### src/rtl/pipe_stage_reg.sv
// Single pipeline register stage with valid/ready handshake, flush and a saturating stall counter.
// Define PIPE_SKID_EN to build the two-entry skid variant whose in_ready is a pure register output.
`timescale 1ns/1ps
module pipe_stage_reg #(
  parameter int WIDTH = 16,
  parameter int CNT_W = 8
) (
  input  logic             clk,
  input  logic             rst_n,
  input  logic             flush,
  input  logic             in_valid,
  output logic             in_ready,
  input  logic [WIDTH-1:0] in_data,
  output logic             out_valid,
  input  logic             out_ready,
  output logic [WIDTH-1:0] out_data,
  output logic [CNT_W-1:0] stall_cnt
);

  logic             r_out_valid;
  logic [WIDTH-1:0] r_out_data;
  logic [CNT_W-1:0] r_stall_cnt;

  logic             w_out_free;
  logic             w_stall;
  logic             w_in_xfer;
  logic             w_out_load;
  logic             w_out_valid_nxt;
  logic [WIDTH-1:0] w_out_src;

  assign w_out_free = !r_out_valid || out_ready;
  assign w_stall    = r_out_valid && !out_ready;
  assign w_in_xfer  = in_valid && in_ready;

`ifdef PIPE_SKID_EN
  logic             r_skid_valid;
  logic [WIDTH-1:0] r_skid_data;
  logic             r_in_ready;
  logic             w_skid_load;
  logic             w_skid_valid_nxt;

  always_comb begin
    // NOTE: every comb output gets a default first so no path leaves it unassigned (no latch).
    w_out_load       = 1'b0;
    w_out_src        = in_data;
    w_out_valid_nxt  = r_out_valid;
    w_skid_load      = 1'b0;
    w_skid_valid_nxt = r_skid_valid;
    if (flush) begin
      w_out_valid_nxt  = 1'b0;
      w_skid_valid_nxt = 1'b0;
    end else if (w_out_free) begin
      if (r_skid_valid) begin
        // Oldest payload sits in the skid entry, so it moves forward first.
        w_out_load       = 1'b1;
        w_out_src        = r_skid_data;
        w_out_valid_nxt  = 1'b1;
        w_skid_load      = w_in_xfer;
        w_skid_valid_nxt = w_in_xfer;
      end else if (w_in_xfer) begin
        w_out_load      = 1'b1;
        w_out_valid_nxt = 1'b1;
      end else begin
        w_out_valid_nxt = 1'b0;
      end
    end else if (w_in_xfer) begin
      w_skid_load      = 1'b1;
      w_skid_valid_nxt = 1'b1;
    end
  end

  always_ff @(posedge clk or negedge rst_n) begin
    if (!rst_n) begin
      r_skid_valid <= 1'b0;
      r_skid_data  <= '0;
      r_in_ready   <= 1'b0;
    end else begin
      r_skid_valid <= w_skid_valid_nxt;
      r_in_ready   <= !w_skid_valid_nxt;
      if (w_skid_load) r_skid_data <= in_data;
    end
  end

  assign in_ready = r_in_ready;
`else
  always_comb begin
    w_out_load      = 1'b0;
    w_out_src       = in_data;
    w_out_valid_nxt = r_out_valid;
    if (flush) begin
      w_out_valid_nxt = 1'b0;
    end else if (w_in_xfer) begin
      w_out_load      = 1'b1;
      w_out_valid_nxt = 1'b1;
    end else if (out_ready) begin
      w_out_valid_nxt = 1'b0;
    end
  end

  // Gated by rst_n so the stage never advertises space while held in reset.
  assign in_ready = rst_n && w_out_free;
`endif

  always_ff @(posedge clk or negedge rst_n) begin
    if (!rst_n) begin
      // NOTE: the data register is reset too, because out_data must read 0 during reset.
      r_out_valid <= 1'b0;
      r_out_data  <= '0;
    end else begin
      // NOTE: sequential state uses non-blocking assignments so all registers sample pre-edge values.
      r_out_valid <= w_out_valid_nxt;
      if (w_out_load) r_out_data <= w_out_src;
    end
  end

  always_ff @(posedge clk or negedge rst_n) begin
    if (!rst_n) begin
      r_stall_cnt <= '0;
    end else if (w_stall && (r_stall_cnt != '1)) begin
      r_stall_cnt <= r_stall_cnt + CNT_W'(1);
    end
  end

  assign out_valid = r_out_valid;
  assign out_data  = r_out_data;
  assign stall_cnt = r_stall_cnt;

endmodule

### config.mk
export PLATFORM = asap7
export DESIGN_NAME = pipe_stage_reg
export DESIGN_NICKNAME = d
export VERILOG_FILES = /design/src/rtl/pipe_stage_reg.sv
export SDC_FILE = /design/constraint.sdc
export NUM_CORES = 1
export LEC_CHECK = 0
export BUFFER_PORTS_ARGS = -buffer_cell BUFx4_ASAP7_75t_R
export CORE_UTILIZATION = 50
export CORNER = TC
export DETAILED_ROUTE_END_ITERATION = 12
export PLACE_DENSITY = 0.84
export SYNTH_ARGS = -nofsm -noshare
export SYNTH_HDL_FRONTEND = slang
export SYNTH_SLANG_ARGS = --single-unit
### constraint.sdc
# times in ps, capacitances in fF
create_clock -name clk -period 270 [get_ports clk]
set_input_delay 81 -clock clk [delete_from_list [all_inputs] [get_ports clk]]
set_output_delay 81 -clock clk [all_outputs]
set_load 0.5 [all_outputs]
* Word level (Yosys, flattened, before mapping) *
Index checks and enable logic that the tools add are counted.

word-level totals
  register bits = 25
  bits in latches = 0
  RAM bits = 0
  ROM bits = 0
  word-level logic and storage cells = 18
  memories = 0

cells by class
  $add $sub $neg = 1
  multiply operators = 0
  divide/modulo/power cells = 0
  magnitude comparators = 0
  equal/unequal tests = 1
  shifts and indexed selects = 0
  mux-type cells = 5
  bitwise logic cells = 0
  reductions and logical operators = 8

operator list
  kind                   count
  $add A8 B1 Y8 const B  1
  $ne A8 B8 Y1 const B   1
  $mux W1                5
  $logic_and A1 B1 Y1    4
  $reduce_bool A3 Y1     1
  $logic_not A1 Y1       2
  $logic_or A1 B1 Y1     1

* Depth between registers and ports, before layout *
  depth after elaboration = 6
  mapped depth = 6
  gate-level depth less buffers = 4

* Worst setup path before layout *
No wires, ideal clock.

  path type = input -> register
  start = in out_ready
  end = reg r_stall_cnt[5], in the netlist stall_cnt[5]
  library setup time = 24.5 ps
  data arrival time = 220.9 ps
  data required time = 245.5 ps
  path slack = 24.6 ps
  stages on the path = 4
  buffers on the path = 0
  cells stage by stage = OR4x1 > OR3x2 > OR3x2 > XNOR2x1

on the way
  cells in the longest elaborated chain, start to end = 3

ends and longest elaborated chain
  element               line  source
  start, declared       15    input logic out_ready,
  $logic_not A1 Y1      32    assign w_stall = r_out_valid && !out_ready;
  $logic_and A1 B1 Y1   32
  $logic_and A1 B1 Y1   119   end else if (w_stall && (r_stall_cnt != '1)) begin
  end signal, assigned  120   r_stall_cnt <= r_stall_cnt + CNT_W'(1);
  end, declared         22    logic [CNT_W-1:0] r_stall_cnt;

Every way passes these cells.
A chain may end at the register's enable or synchronous reset.

* Worst setup path in the final report *
  start = reg r_out_valid, in the netlist out_valid
  end = out in_ready

on the way
  cells in the longest elaborated chain, start to end = 3

ends and longest elaborated chain
  element                 line  source
  start, declared         20    logic r_out_valid;
  start signal, assigned  111   r_out_valid <= w_out_valid_nxt;
  $logic_not A1 Y1        31    assign w_out_free = !r_out_valid || out_ready;
  $logic_or A1 B1 Y1      31
  $logic_and A1 B1 Y1     101   assign in_ready = rst_n && w_out_free;
  end, declared           12    output logic in_ready,

Every way passes these cells.

==> flow_summary.yaml <==
run_status:
  outcome: "finished with violations"
  violations: "negative setup slack"
power:
  total_power_mw: 0.376
  clock_power_share_pct: 12.4
  p_per_area_nw_per_um2: 15100
  combinationalPowerShare_pct: 43.9
  swShare_pct: 32.1
  switchingPower_mw: 0.121
  power.internal_mw: 0.256
  leakagePower_nw: 18.0
  ir_worst_vdd_uv: 9290
  seqPwrFrac_pct: 43.7
drt:
  dr_wl_m3_um: 158
  wl_m2_um: 117
  final_antenna_net_count: 0
  vias_per_cell: 5.20
  wl_um: 337
  vias: 1253
  drt_iter0_drc: 30
  wl_per_cell_um: 1.40
  wl_m4_um: 37
  first_pass_iters: 2
  route.detailed.drc: 0
synth:
  avgSynthCellArea_um2: 0.144
  ys_seq_area_share_pct: 56.6
  synth_top_area_share_pct: 56.6
  syn-cell-area_um2: 16.7
  ys_types: 20
  ys_ff_latch: 25
  syn_inst: 116
  yosysTopAreaCell: "DFFASRHQNx1"
  yosysWarnings: 1
  yosys-top-cells-area: "DFFASRHQNx1 57%, NOR2x1 10%, AO21x1 8.9%"
sta:
  rsz0062_at_grt: "true"
  worst_pin_slew_ps: 71.5
  post-route-period-util_pct: 102
  fin_ws_ps: -5.52
  min_period_ps: 276
  max_freq_ghz: 3.63
  setup_viol: 1
  finalHoldViolations: 0
  slew_viol_final: 0
  slew_headroom_pct: 77.6
  clock_skew_ps: 6.01
worst_hold_path:
  hp-class: "in2reg"
  hold-path-cell-count: 2
  hold_start: "in_data[3]"
  worstHoldEndpoint: "out_data[3]"
grt:
  grt_pass1_vias: 1252
  grt_max_degree: 26
  overflow: 0
  grt_usage_pct: 7.20
  grt_pass1_wl_um: 544
finish:
  antennaDiodeCount: 0
  area.growth.synth_to_final_pct: 49.3
  finalNonFillerCells: 241
  fin_nets: 221
  drive_gt1_share_pct: 37.2
  fin_area_um2: 25.0
critical_path:
  critPathBufInv: 2
  r2r_end: "out_data[6]"
  worstSetupPathType: "reg2out"
  reg2reg_depth: 6
  cpLargestDelayFamily: "flip-flops"
  required_ps: 189
  crit_fanout: 3
  r2r_slack_ps: 35
  critPathArrivalTime_ps: 195
  cp-start-kind: "register"
  slowest_stage: "DFFASRHQNx1"
  slowest_delay_ps: 71
  cp-end-kind: "output pin"
  crit_chain: "BUFx3 -> OA21x2 -> BUFx6f"
  r2r-start: "out_valid"
clocking:
  clkTransAtPathRegs_ps: 44
  htreeDepth: 1
  clkSinkCount: 25
  cts_tree: "built"
  postCtsHoldBufs: 0
  cts_buffers: 3
  clock_latency_ps: 51
  clk_path_buf_depth: 2
  cts_root_buffer: "BUFx2"
floorplan:
  ios: 47
  start_util_pct: 51.6
  dieArea_um2: 60.6
  die_w_um: 7.79
  die_h_um: 7.79
  fp-row-count: 21
  coreArea_um2: 32.5
placement:
  gp_congestion: 0.479
  hpwl_um: 266
  placed_cells: 231
  place_area_um2: 24.0
  io_buffer_count: 46
run:
  maxCapViolCount: 0
routing by layer:
metal / GRT usage, % / part of all wire [%] / vias to the layer above
M2: 15.1 / 35 / 648
M7: 0 / 0 / -
M3: 14.3 / 47 / 90
M6: 0 / 0 / 0
M4: 2.45 / 11 / 24
M5: 3.71 / 6.8 / 0
M1: - / - / 491
worst reg2reg max path, stage delays in order, from the launching register on:
cell and delay [ps]:
DFFASRHQNx1 71, BUFx3 28, OA21x2 27, AND3x1 23
BUFx3 32, NOR2x1 17, AO21x1 19
logic make-up (layout without fill, tap and decap cells):
family / after synthesis / after routing / share of synthesized area [%]
and+or+nand+nor: 34 / 34 / 18.1
DFF: 25 / 25 / 56.6
buffers and inverters: 30 / 89 / 9.15
AOI/OAI and AO/OA: 24 / 24 / 13.9
other: 1 / 25 / 0.261
xor gates and xnor gates: 2 / 2 / 2.00
metrics by stage:
stage	setup slack [ps]	TNS, ps	utilization [%]	hold slack, ps
final	-5.52	-5.52	77.0	50.3
after CTS	-3.07	-3.07	76.1	49.7
after floorplan	24.6	0	-	57.6
after global routing	-12.3	-18.7	77.0	45.5
after detailed placement	-4.21	-5.19	73.9	62.8
after global placement	-1.20	-1.20	73.9	60.8
repair_timing:
item                                    CTS  global route
hold endpoints to repair                  0             0
pin swaps                                 1             1
cloned                                    0             0
setup buffers                             3             3
endpoints found under the setup margin    1             5
gates resized for setup                   4             2
layout by cell type, fill, tap and decap left out:
cell type | synthesis | layout
AND2x2 | 1 | 1
AND3x1 | 1 | 1
AO21x1 | 17 | 17
AOI21x1 | 2 | 2
AOI22x1 | 2 | 2
BUFx2 | 1 | 3
BUFx3 | 2 | 11
BUFx4 | 0 | 44
BUFx6f | 1 | 4
DFFASRHQNx1 | 25 | 25
INVx1 | 26 | 25
INVx3 | 0 | 1
INVx4 | 0 | 1
NAND2x1 | 2 | 2
NOR2x1 | 20 | 20
OA21x2 | 3 | 3
OR2x2 | 3 | 3
OR3x1 | 3 | 3
OR3x2 | 2 | 2
OR4x1 | 2 | 2
TIEHIx1 | 1 | 25
XNOR2x1 | 1 | 1
XNOR2x2 | 1 | 1
power by group through the flow:
stage	combinational (mW)	sequential [mW]	clock, mW
2_1_floorplan	0.0730	0.170	0
3_3_place_gp	0.152	0.167	0
3_5_place_dp	0.153	0.169	0
4_1_cts	0.156	0.165	0.0476
5_1_grt	0.173	0.167	0.0510
6_report	0.165	0.164	0.0469
final cells by class:
type	instances	area, um^2
flip-flops and latches	25	9.48
multi-input cells	60	5.69
well taps	42	1.22
clock inverters	1	0.0875
tie cells	25	1.09
inverters	26	1.17
fillers	156	7.46
clock buffers	3	0.219
repair buffers	59	6.04
Yosys cell counts:
cell / number
TIEHIx1: 1
XNOR2x1: 1
XNOR2x2: 1
NOR2x1: 20
INVx1: 26
AND2x2: 1
AND3x1: 1
BUFx3: 2
OR3x1: 3
AOI21x1: 2
OR2x2: 3
BUFx6f: 1
NAND2x1: 2
AO21x1: 17
DFFASRHQNx1: 25
OR4x1: 2
AOI22x1: 2
OR3x2: 2
BUFx2: 1
OA21x2: 3
how the worst max path moves through the flow:
stage / from / cells past startpoint / slack, ps / endpoint
5_1_grt: out_valid / 3 / -12 / in_ready
3_3_place_gp: out_ready / 5 / -1 / stall_cnt[5]
6_report: out_valid / 3 / -6 / in_ready
4_1_cts: out_valid / 3 / -3 / in_ready
2_1_floorplan: out_ready / 4 / 25 / stall_cnt[5]
3_5_place_dp: out_ready / 5 / -4 / stall_cnt[5]
sequential cells by signal, indices dropped and copies added (netlist names):
name and count:
out_valid 1, out_data 16, stall_cnt 8
No activity file was read; power rests on OpenSTA's default activity.
